==> config.mk <==
export PLATFORM = ihp-sg13g2
export DESIGN_NAME = sram_host_ctrl
export DESIGN_NICKNAME = d
export VERILOG_FILES = /design/src/rtl/sram_host_ctrl.sv
export SDC_FILE = /design/constraint.sdc
export NUM_CORES = 1
export LEC_CHECK = 0
export BUFFER_PORTS_ARGS = -buffer_cell sg13g2_buf_2
export CORE_ASPECT_RATIO = 0.8
export CORE_MARGIN = 24
export CORE_UTILIZATION = 55
export DETAILED_ROUTE_END_ITERATION = 7
export HOLD_SLACK_MARGIN = 0.06
export PLACE_DENSITY = 0.85
export SYNTH_ARGS = -nofsm -noshare
export SYNTH_HDL_FRONTEND = slang
export SYNTH_SLANG_ARGS = --single-unit
==> constraint.sdc <==
create_clock -name clk -period 2.8 [get_ports clk]
set_input_delay 0.84 -clock clk [delete_from_list [all_inputs] [get_ports clk]]
set_output_delay 0.84 -clock clk [all_outputs]
set_load 0.01 [all_outputs]
==> src/rtl/sram_host_ctrl.sv <==
// rtl/sram_host_ctrl.sv - word-level command front end sequencing the sram_top serial-load protocol
// Optional read timeout: define SRAM_RD_TIMEOUT_EN.
module sram_host_ctrl #(
    parameter int ROWS    = 16,
    parameter int COLS    = 8,
    parameter int TIMEOUT = 15,
    localparam int AW     = $clog2(ROWS)
) (
    input  logic            clk,
    input  logic            rst,
    input  logic            cmd_valid,
    output logic            cmd_ready,
    input  logic            cmd_write,
    input  logic [AW-1:0]   cmd_addr,
    input  logic [COLS-1:0] cmd_wdata,
    output logic            rsp_valid,
    input  logic            rsp_ready,
    output logic [COLS-1:0] rsp_rdata,
    output logic            rsp_err,
    output logic            busy,
    output logic            serial_in,
    output logic            shift,
    output logic            load,
    output logic            w_en,
    output logic            r_en,
    output logic [AW-1:0]   addr,
    input  logic            data_valid,
    input  logic [COLS-1:0] data_out
);

    localparam int IW = (COLS > 1) ? $clog2(COLS) : 1;
    localparam logic [IW-1:0] LAST = IW'(COLS - 1);

    typedef enum logic [2:0] {
        S_IDLE, S_SHIFT, S_LOAD, S_WRITE, S_READ, S_WAIT, S_RESP
    } state_t;

    state_t          state, next_state;
    logic [IW-1:0]   bit_i, bit_i_d;
    logic [COLS-1:0] wdata_q, wsrc;
    logic            serial_d, shift_d, load_d, w_en_d, r_en_d, rsp_valid_d;
    logic            accept, rd_phase, timed_out;

    assign cmd_ready = (state == S_IDLE);
    assign busy      = (state != S_IDLE);
    assign accept    = cmd_valid & cmd_ready;
    assign rd_phase  = (state == S_READ) || (state == S_WAIT);

`ifdef SRAM_RD_TIMEOUT_EN
    localparam int CW = $clog2(TIMEOUT + 1);
    logic [CW-1:0] wait_cnt;
    logic          err_q;

    assign timed_out = rd_phase & ~data_valid & (wait_cnt == CW'(TIMEOUT - 1));
    assign rsp_err   = err_q;

    always_ff @(posedge clk) begin
        if (rst) begin
            wait_cnt <= '0;
            err_q    <= 1'b0;
        end else begin
            if (!rd_phase)
                wait_cnt <= '0;
            else if (!data_valid)
                wait_cnt <= wait_cnt + 1'b1;
            if (timed_out)
                err_q <= 1'b1;
            else if (state == S_RESP && rsp_ready)
                err_q <= 1'b0;
        end
    end
`else
    assign timed_out = (TIMEOUT < 0);
    assign rsp_err   = 1'b0;
`endif

    always_ff @(posedge clk) begin
        if (rst) begin
            state     <= S_IDLE;
            bit_i     <= '0;
            wdata_q   <= '0;
            addr      <= '0;
            serial_in <= 1'b0;
            shift     <= 1'b0;
            load      <= 1'b0;
            w_en      <= 1'b0;
            r_en      <= 1'b0;
            rsp_valid <= 1'b0;
            rsp_rdata <= '0;
        end else begin
            state     <= next_state;
            bit_i     <= bit_i_d;
            serial_in <= serial_d;
            shift     <= shift_d;
            load      <= load_d;
            w_en      <= w_en_d;
            r_en      <= r_en_d;
            rsp_valid <= rsp_valid_d;
            if (accept) begin
                addr    <= cmd_addr;
                wdata_q <= cmd_wdata;
            end
            if (rd_phase && data_valid)
                rsp_rdata <= data_out;
            else if (timed_out)
                rsp_rdata <= '0;
        end
    end

    always_comb begin
        next_state = state;
        case (state)
            S_IDLE:         if (cmd_valid) next_state = cmd_write ? S_SHIFT : S_READ;
            S_SHIFT:        if (bit_i == LAST) next_state = S_LOAD;
            S_LOAD:         next_state = S_WRITE;
            S_WRITE:        next_state = S_IDLE;
            S_READ, S_WAIT: next_state = (data_valid || timed_out) ? S_RESP : S_WAIT;
            S_RESP:         if (rsp_ready) next_state = S_IDLE;
            default:        next_state = S_IDLE;
        endcase
    end

    // Strobes are decoded from next_state so each one is a clean flop output aligned to its state.
    always_comb begin
        bit_i_d     = (state == S_SHIFT) ? bit_i + 1'b1 : '0;
        wsrc        = (state == S_IDLE) ? cmd_wdata : wdata_q;
        serial_d    = (next_state == S_SHIFT) & wsrc[LAST - bit_i_d];
        shift_d     = (next_state == S_SHIFT);
        load_d      = (next_state == S_LOAD);
        w_en_d      = (next_state == S_WRITE);
        r_en_d      = (next_state == S_READ);
        rsp_valid_d = (next_state == S_RESP);
    end

endmodule
==> summary.txt, run 1 <==
Run status
  – Status: finished, final reports clean

Worst setup path
  – CP max stage delay: between 200 and 300 ps
  – Crit-path cells: nor3_2 > inv_1 > buf_2
  – Family with the most delay on the worst path: simple AND/OR/NAND/NOR gates
  – Worst setup path endpoint: busy
  – Critical path's slowest cell: nor3_2
  – CP bufs+invs: 2
  – Critical Path Start: state[1]$_SDFF_PP0_
  – Worst setup EP type: output port
  – R2r setup slk: 1570 ps
  – CP max FO: 8
  – WP depth: 3
  – Worst r2r src: state[2]$_SDFF_PP0_
  – Arr. time, crit path: about 890 ps
  – Data required time of the worst path: 1960 ps
  – Worst Setup Path Type: reg2out
  – FF-to-FF path depth: 6
  – CP Launch Type: flip-flop
  – FF-to-FF End: serial_in$_SDFF_PP0_

Pwr
  – Sequential group share of total power: 0.669
  – Max VDD drop: 2.15 mV
  – Leakage power: 97.6 nW
  – Clock Power Share: 0.219
  – NetSw: about 0.18 mW
  – Pwr Density: 283 nW/um2
  – Switching Fraction: 0.177
  – Internal power: just over 0.8 mW
  – Tot Pwr: 0.992 mW
  – Share of total power in combinational logic: 0.112

Flow run
  – Max-cap violations: 0

Clocking
  – Worst skew pair latency: between 200 and 250 ps
  – PostCTS Resize Cnt: 0
  – Clock-pin slew on the worst setup and hold paths: around 40 ps
  – CTS tree: done
  – Root buffer cell: buf_4
  – Cts bufs inserted: 9
  – Post-CTS Hold Fix Bufs: 0
  – Clock buffer depth: 2
  – CTS H-tree lvls: 3
  – Postcts setup bufs: 0
  – Clock Sinks: 32

Route
  – DRC Markers: 0
  – WL Metal3: roughly 2400 um
  – Final ANT Viol Nets: 0
  – Top layer in use: Metal4
  – Wire length per cell: 21.4 um
  – Initial drt markers: 101
  – DR vias/cell: 5.43
  – Detailed Routing Iterations Pass 1: 4
  – Metal2 wire length: 2890 um
  – Metal4 wire length: 169 um
  – Via count: 1389
  – DRT Wirelength: between 5000 and 6000 um

Floorplanning
  – Die width: 128 um
  – I/O pin total: 47
  – Rows: 16
  – Core Area: ~4800 um2
  – Die area: around 14000 um2
  – Tap cells: 0
  – Height of the die: 112 um
  – Initial core utilization: 0.584

Global route
  – Vias in the first global route: 1444
  – Global route overflow: 0
  – Initial antenna violation count: 0
  – Global Route Usage Sum: 0.0565
  – First-pass GRT wire length: between 8000 and 9000 um
  – Largest net degree at the start of global routing: 9

STA
  – Fin worst setup slack: 1070 ps
  – Final Hold Vio Count: 0
  – Fmax: 577 MHz
  – RSZ-0062 raised after global routing: no
  – Max-fanout violation count: 0
  – Pin slew with the least headroom to its limit: 254 ps
  – Fin Setup TNS: 0 ps
  – Finish-stage setup viols: 0
  – Final period util: 0.619
  – Skew final: ~4.4 ps
  – Slew Limit Headroom: 0.899
  – Final min period: 1730 ps
  – Max Slew Vio Count: 0

Place
  – Pre-CTS setup slack: 1130 ps
  – GPL Wtd Cong: 0.523
  – DP Wirelength: between 4000 and 5000 um
  – Input/output buffers: 45

Logic synthesis
  – Unique masters post-synth: 28
  – Seq/Total Area, Yosys: 0.557
  – Syn Inst Count: between 150 and 200
  – Post-synth top flop: dfrbpq_1
  – Synth Warn #: 1
  – Number of synthesized register bits: 32
  – Mean Syn Cell Area: 16.2 um2
  – Cell area after synthesis: about 2800 um2

Hold path
  – Worst min-delay path class: reg2reg

Final layout
  – Fin nets: 284
  – Share of layout cells above drive strength 1: 0.219
  – Fillcell total: 241
  – Area Overhead vs Synth: 24.6%
  – Antenna diodes: 0
==> metrics by stage <==
stage / cell area [um2] / utilization / hold WS [ps] / cells
6_report: 3510 / 0.727 / 300 / 256
5_1_grt: 3510 / 0.727 / 312 / 256
4_1_cts: 3510 / 0.727 / 301 / 256
3_5_place_dp: 3370 / 0.700 / 291 / 247
3_3_place_gp: 3370 / 0.700 / 287 / 247
2_1_floorplan: 3040 / - / 277 / 205
==> synth_stat cells, types with 3 or more instances <==
cell type | n | share of area
a21oi_1 | 25 | 0.081
nor2_1 | 3 | 0.0077
inv_1 | 11 | 0.021
nand3_1 | 4 | 0.013
o21ai_1 | 5 | 0.016
nand2_1 | 49 | 0.13
buf_1 | 5 | 0.013
and2_1 | 4 | 0.013
dfrbpq_1 | 32 | 0.56
a22oi_1 | 4 | 0.015
nor3_1 | 7 | 0.023
==> worst reg2reg max path: stages, from the launching register on <==
cell and delay [ps]:
dfrbpq_1 190, buf_1 160, nor2_2 100, and2_1 120
a221oi_1 200, nand4_1 190, a221oi_1 120
==> power by group through the flow <==
stage / Clock [mW] / Sequential, mW / Combinational (mW)
2_1_floorplan: 0 / 0.669 / 0.0734
3_3_place_gp: 0 / 0.669 / 0.108
3_5_place_dp: 0 / 0.670 / 0.110
4_1_cts: 0.226 / 0.664 / 0.110
5_1_grt: 0.245 / 0.665 / 0.126
6_report: 0.217 / 0.664 / 0.111
==> final cells by class <==
class,instances,area (um2),area share
flip-flops and latches,32,1570,0.447
multi-input cells,118,1040,0.297
repair buffers,53,466,0.133
tie cells,33,240,0.0683
clock buffers,9,131,0.0373
inverters,11,59.9,0.0171
==> flip-flops by register name (all words and copies together) (netlist names) <==
signal     cells
addr           4
rsp_valid      1
rsp_rdata      8
state          3
w_en           1
shift          1
r_en           1
serial_in      1
load           1
wdata_q        8
bit_i          3
==> cells in the final DEF, fill, tap and decap left out <==
| cell type | count |
|---|---|
| nand2_1 | 49 |
| or3_1 | 2 |
| nand3b_1 | 1 |
| and2_1 | 4 |
| a21oi_1 | 25 |
| nor2_1 | 3 |
| nor3_1 | 7 |
| dfrbpq_1 | 32 |
| a221oi_1 | 2 |
| a22oi_1 | 4 |
| buf_4 | 9 |
| buf_2 | 45 |
| tielo | 1 |
| nand4_1 | 2 |
| nor3_2 | 1 |
| mux2_1 | 1 |
| inv_1 | 11 |
| buf_1 | 8 |
| xnor2_1 | 2 |
| nor2b_1 | 2 |
| tiehi | 32 |
| nor2_2 | 1 |
| and3_1 | 1 |
| nand2b_1 | 1 |
| nand3_1 | 4 |
| or2_1 | 1 |
| o21ai_1 | 5 |
==> cells by family after synthesis <==
group	synth area share
AO/OA/AOI/OAI	0.122
XOR/XNOR	0.0103
buffers and inverters	0.0677
flip-flops	0.557
multiplexers	0.00645
other	0.00516
AND/OR/NAND/NOR	0.231
==> metal layers <==
layer	up-vias	global-route usage
Metal5	-	0
Metal4	0	0.00293
Metal3	18	0.0910
Metal2	636	0.137
Metal1	735	-
==> worst min-delay path by stage <==
stage | startpoint | to | slack [ps] | cells after the start
after CTS | rsp_rdata[5]$_SDFFE_PP0P_ | rsp_rdata[5]$_SDFFE_PP0P_ | 300 | 2
after floorplan | wdata_q[5]$_SDFFE_PP0P_ | wdata_q[5]$_SDFFE_PP0P_ | 280 | 2
after global placement | wdata_q[2]$_SDFFE_PP0P_ | wdata_q[2]$_SDFFE_PP0P_ | 290 | 2
final | wdata_q[3]$_SDFFE_PP0P_ | wdata_q[3]$_SDFFE_PP0P_ | 300 | 2
after detailed placement | rsp_rdata[5]$_SDFFE_PP0P_ | rsp_rdata[5]$_SDFFE_PP0P_ | 290 | 2
after global routing | rsp_rdata[5]$_SDFFE_PP0P_ | rsp_rdata[5]$_SDFFE_PP0P_ | 310 | 2
(Power assumes the default switching activity.)
==> run 2, diff against run 1 <==
--- a/config.mk
+++ b/config.mk
@@ -8,10 +8,10 @@
 export BUFFER_PORTS_ARGS = -buffer_cell sg13g2_buf_2
 export CORE_ASPECT_RATIO = 0.8
 export CORE_MARGIN = 24
-export CORE_UTILIZATION = 55
+export CORE_UTILIZATION = 47
 export DETAILED_ROUTE_END_ITERATION = 7
 export HOLD_SLACK_MARGIN = 0.06
-export PLACE_DENSITY = 0.85
+export PLACE_DENSITY = 0.77
 export SYNTH_ARGS = -nofsm -noshare
 export SYNTH_HDL_FRONTEND = slang
 export SYNTH_SLANG_ARGS = --single-unit
==> constraint.sdc (replaced) <==
create_clock -name clk -period 1.5 [get_ports clk]
set_input_delay 0.45 -clock clk [delete_from_list [all_inputs] [get_ports clk]]
set_output_delay 0.45 -clock clk [all_outputs]
set_load 0.01 [all_outputs]
==> run 2 against run 1 <==
Compared with the run above:
- sequential share of layout area fell by 0.092 points
- final area rose by 0.21%
- global-route usage shrank 0.51 points
- critical path depth stayed put
- count of clock-buffer cells in the layout unchanged
- flip-flop and latch count unchanged
- combinational power up 87%
- final cell count rose by 0.39%
- non-clock buffer count is 1 higher
- wire length rose by 2.0%
- setup slack worse by 930 ps
- clock power grew 88%
==> summary.txt, run 2 (synthesized netlist as in run 1, its figures left out) <==
STA
  – Skew final: between 2 and 3 ps
  – Finish-stage setup viols: 0
  – Max Slew Vio Count: 0
  – Fin Setup TNS: 0 ps
  – Fmax: 735 MHz
  – Hold slack: 300 ps
  – Slew Limit Headroom: 0.894
  – RSZ-0062 raised after global routing: no
  – Final period util: 0.907
  – Final Hold Vio Count: 0
  – Pin slew with the least headroom to its limit: 266 ps
  – Max-fanout violation count: 0
  – Final min period: 1360 ps

Global route
  – Vias in the first global route: 1395
  – First-pass GRT wire length: 8770 um
  – Largest net degree at the start of global routing: 9
  – Initial antenna violation count: 0
  – Global Route Usage Sum: 0.0513
  – Global route overflow: 0

Floorplanning
  – Die area: 15800 um2
  – Tap cells: 0
  – Die width: 135 um
  – I/O pin total: 47
  – Initial core utilization: 0.507
  – Core Area: between 5000 and 6000 um2
  – Height of the die: roughly 120 um
  – Rows: 17

Worst setup path
  – FF-to-FF End: wdata_q[2]$_SDFFE_PP0P_
  – CP Launch Type: flip-flop
  – Critical Path Start: state[1]$_SDFF_PP0_
  – Worst setup path endpoint: busy
  – Data required time of the worst path: 1050 ps
  – Worst r2r src: state[1]$_SDFF_PP0_
  – Arr. time, crit path: 910 ps
  – CP max FO: 8
  – FF-to-FF path depth: 5
  – R2r setup slk: 280 ps
  – Worst setup EP type: output port
  – Worst Setup Path Type: reg2out

Clocking
  – Root buffer cell: buf_4
  – Clock-pin slew on the worst setup and hold paths: around 40 ps
  – CTS H-tree lvls: 3
  – CTS tree: done
  – Postcts setup bufs: 0
  – Clock buffer depth: 2
  – Post-CTS Hold Fix Bufs: 0
  – Clock Sinks: 32
  – PostCTS Resize Cnt: 0
  – Cts bufs inserted: 9
  – Worst skew pair latency: 220 ps

Pwr
  – Internal power: 1.52 mW
  – Max VDD drop: roughly 3.8 mV
  – NetSw: 0.332 mW
  – Pwr Density: 528 nW/um2
  – Share of total power in combinational logic: 0.112
  – Leakage power: between 100 and 150 nW
  – Switching Fraction: 0.179
  – Sequential group share of total power: 0.668
  – Clock Power Share: 0.220

Final layout
  – Final core occ: 0.633
  – Fillcell total: 303
  – Final Instance Count excl. Fillers: 257
  – Multi-input gate area: 1040 um2
  – Antenna diodes: 0
  – Largest registers: rsp_rdata x8, wdata_q x8, addr x4
  – Most common cell after layout, fill and taps aside: nand2_1
  – Most frequent cells in the layout: nand2_1, buf_2, dfrbpq_1, tiehi, a21oi_1
  – Share of layout cells above drive strength 1: 0.218
  – Register Area: 1570 um2
  – Fin nets: 285
  – Area Overhead vs Synth: 24.8%

Run status
  – Status: finished, final reports clean

Place
  – GPL Wtd Cong: 0.503
  – Input/output buffers: 45
  – Placed Cells: around 250
  – DP Wirelength: 4570 um

Route
  – Detailed Routing Iterations Pass 1: 4
  – DR vias/cell: roughly 5.2
  – DRT Wirelength: ~5600 um
  – Wire length per cell: 21.7 um
  – DRC Markers: 0
  – Via count: 1334
  – Final ANT Viol Nets: 0
  – Initial drt markers: between 40 and 50

Hold path
  – Worst min-delay path class: reg2reg

Flow run
  – Max-cap violations: 0
## run 2: area by class of cell
cell class | count | share of cell area
multi-input combinational | 118 | 0.296
sequential | 32 | 0.446
clock buffer | 9 | 0.0372
inverter | 11 | 0.0170
timing repair buffer | 54 | 0.135
tie | 33 | 0.0682
## run 2: through the flow
stage	instance area [um2]	total power, mW	setup slack (ps)
final	3510	1.86	139
after global routing	3510	1.94	50.9
after CTS	3510	1.87	132
after detailed placement	3380	1.46	222
after global placement	3380	1.45	291
after floorplan	3040	1.39	275
## run 2: critical path: stages, from the launching register on
cell	delay, ps
dfrbpq_1	250
nor3_2	270
inv_1	70
buf_2	100
## run 2: power groups by stage
stage          combinational (mW)  sequential, mW  clock [mW]
4_1_cts                     0.208            1.24       0.419
3_3_place_gp                0.202            1.25           0
3_5_place_dp                0.207            1.25           0
5_1_grt                     0.237            1.24       0.457
6_report                    0.208            1.24       0.408
2_1_floorplan               0.137            1.25           0
## run 2: how the worst min path moves through the flow
stage / startpoint / to / slack, ps / depth (start not counted)
after detailed placement: rsp_rdata[0]$_SDFFE_PP0P_ / rsp_rdata[0]$_SDFFE_PP0P_ / 290 / 2
after floorplan: wdata_q[5]$_SDFFE_PP0P_ / wdata_q[5]$_SDFFE_PP0P_ / 280 / 2
after CTS: rsp_rdata[0]$_SDFFE_PP0P_ / rsp_rdata[0]$_SDFFE_PP0P_ / 300 / 2
after global placement: rsp_rdata[3]$_SDFFE_PP0P_ / rsp_rdata[3]$_SDFFE_PP0P_ / 290 / 2
after global routing: rsp_rdata[0]$_SDFFE_PP0P_ / rsp_rdata[0]$_SDFFE_PP0P_ / 310 / 2
final: rsp_rdata[1]$_SDFFE_PP0P_ / rsp_rdata[1]$_SDFFE_PP0P_ / 300 / 2
## run 2: layer usage
metal | track usage | up-vias | routed length [um]
Metal5 | 0 | - | 0
Metal4 | 0.000576 | 0 | 185
Metal3 | 0.0872 | 28 | 2490
Metal2 | 0.121 | 572 | 2910
Metal1 | - | 734 | -
==> run 3, diff against run 2 <==
--- a/config.mk
+++ b/config.mk
@@ -9,8 +9,10 @@
 export CORE_ASPECT_RATIO = 0.8
 export CORE_MARGIN = 24
 export CORE_UTILIZATION = 47
+export CTS_CLUSTER_DIAMETER = 30
 export DETAILED_ROUTE_END_ITERATION = 7
 export HOLD_SLACK_MARGIN = 0.06
+export MAX_ROUTING_LAYER = Metal4
 export PLACE_DENSITY = 0.77
 export SYNTH_ARGS = -nofsm -noshare
 export SYNTH_HDL_FRONTEND = slang
==> run 3 against run 2 <==
Compared with the run above:
- count of clock-buffer cells in the layout unchanged
- wire length rose by 0.38%
- non-clock buffer count unchanged
- clock power about the same
- flip-flop and latch count did not move
- largest power group unchanged
- critical path depth stayed put
- global-route usage rose by 2.0 points
- first-iteration DRC count is 6.4% higher
- hold slack barely moved
- sequential share of layout area is the same
- sequential power hardly changed
- core utilization unchanged
==> summary.txt, run 3 (synthesized netlist as in run 1, its figures left out) <==
Worst setup path
  – Data required time of the worst path: 1050 ps
  – CP Launch Type: flip-flop
  – Worst setup EP type: output port
  – CP max FO: 8
  – Worst Setup Path Type: reg2out
  – Arr. time, crit path: ~900 ps

Clocking
  – Post-CTS Hold Fix Bufs: 0
  – Postcts setup bufs: 0
  – CTS H-tree lvls: 3
  – Cts bufs inserted: 9
  – Clock buffer depth: 2
  – Worst skew pair latency: ~220 ps
  – Root buffer cell: buf_4
  – PostCTS Resize Cnt: 0
  – CTS tree: done
  – Clock Sinks: 32
  – Clock-pin slew on the worst setup and hold paths: 40 ps

Final layout
  – Fin nets: 285
  – Most common cell after layout, fill and taps aside: nand2_1
  – Largest registers: rsp_rdata x8, wdata_q x8, addr x4
  – Area Overhead vs Synth: 24.8%
  – Share of layout cells above drive strength 1: 0.218
  – Final core occ: 0.633
  – Antenna diodes: 0
  – Most frequent cells in the layout: nand2_1, buf_2, dfrbpq_1, tiehi, a21oi_1
  – Final Instance Count excl. Fillers: 257

Route
  – Metal4 wire length: 148 um
  – Initial drt markers: 50
  – DRC Markers: 0
  – DRT Wirelength: 5610 um
  – Final ANT Viol Nets: 0
  – WL Metal3: 2500 um
  – Via count: 1321
  – DR vias/cell: slightly above 5
  – Detailed Routing Iterations Pass 1: 4
  – Wire length per cell: 21.8 um
  – Metal2 wire length: 2960 um

Pwr
  – Tot Pwr: 1.86 mW
  – Max VDD drop: 3.75 mV
  – Pwr Density: 529 nW/um2
  – Internal power: approximately 1.5 mW
  – Share of total power in combinational logic: 0.112
  – Clock Power Share: 0.220
  – NetSw: 0.334 mW
  – Sequential group share of total power: 0.668
  – Leakage power: ~140 nW
  – Switching Fraction: 0.180

Floorplanning
  – Initial core utilization: 0.507
  – Rows: 17
  – Die width: 135 um
  – Core Area: 5550 um2
  – Height of the die: 117 um
  – I/O pin total: 47
  – Die area: about 16000 um2
  – Tap cells: 0

Global route
  – Global Route Usage Sum: 0.0709
  – Initial antenna violation count: 0
  – Largest net degree at the start of global routing: 9
  – Global route overflow: 0
  – First-pass GRT wire length: 8780 um
  – Vias in the first global route: between 1000 and 1500

STA
  – RSZ-0062 raised after global routing: no
  – Pin slew with the least headroom to its limit: 256 ps
  – Fmax: 740 MHz
  – Fin Setup TNS: 0 ps
  – Slew Limit Headroom: 0.898
  – Final period util: 0.900
  – Finish-stage setup viols: 0
  – Skew final: 2.81 ps
  – Final Hold Vio Count: 0
  – Max-fanout violation count: 0
  – Max Slew Vio Count: 0
  – Final min period: 1350 ps
  – Hold slack: ~300 ps

Hold path
  – Worst min-delay path class: reg2reg

Place
  – Placed Cells: 248
  – DP Wirelength: 4570 um
  – GPL Wtd Cong: 0.608
  – Input/output buffers: 45

Run status
  – Status: finished, final reports clean

Flow run
  – Max-cap violations: 0
-- run 3: stage by stage --
step	setup slack, ps	instance area (um2)
finish	149	3510
global route	44.8	3510
CTS	132	3510
detailed placement	222	3380
global placement	291	3380
floorplan	275	3040
-- run 3: worst paths after layout --
| kind | to | depth (start not counted) | slack, ps | start |
|---|---|---|---|---|
| min | rsp_rdata[1]$_SDFFE_PP0P_ | 2 | 300 | rsp_rdata[1]$_SDFFE_PP0P_ |
| min reg2reg | rsp_rdata[1]$_SDFFE_PP0P_ | 2 | 300 | rsp_rdata[1]$_SDFFE_PP0P_ |
| max | busy | 3 | 150 | state[1]$_SDFF_PP0_ |
| max reg2reg | wdata_q[4]$_SDFFE_PP0P_ | 5 | 270 | state[1]$_SDFF_PP0_ |
-- run 3: layout make-up --
type                    count  area (um2)
flip-flops and latches     32        1570
clock buffers               9         131
inverters                  11        59.9
tie cells                  33         240
repair buffers             54         474
multi-input cells         118        1040
fillers                   303        2040
-- run 3: power groups by stage --
stage	sequential (mW)	combinational (mW)	clock [mW]
after global routing	1.24	0.238	0.458
after detailed placement	1.25	0.207	0
after floorplan	1.25	0.137	0
after global placement	1.25	0.202	0
final	1.24	0.208	0.409
after CTS	1.24	0.208	0.419
-- run 3: worst max-delay path, cell delays in order (launching register included) --
cell,delay [ps]
dfrbpq_1,250
nor3_2,260
inv_1,70
buf_2,100
-- run 3: layer usage --
| metal | vias to the layer above | GRT usage | share of wire |
|---|---|---|---|
| Metal1 | 733 | - | - |
| Metal2 | 566 | 0.120 | 0.53 |
| Metal3 | 22 | 0.0874 | 0.45 |
| Metal4 | 0 | 0.000576 | 0.026 |
| Metal5 | - | - | 0 |
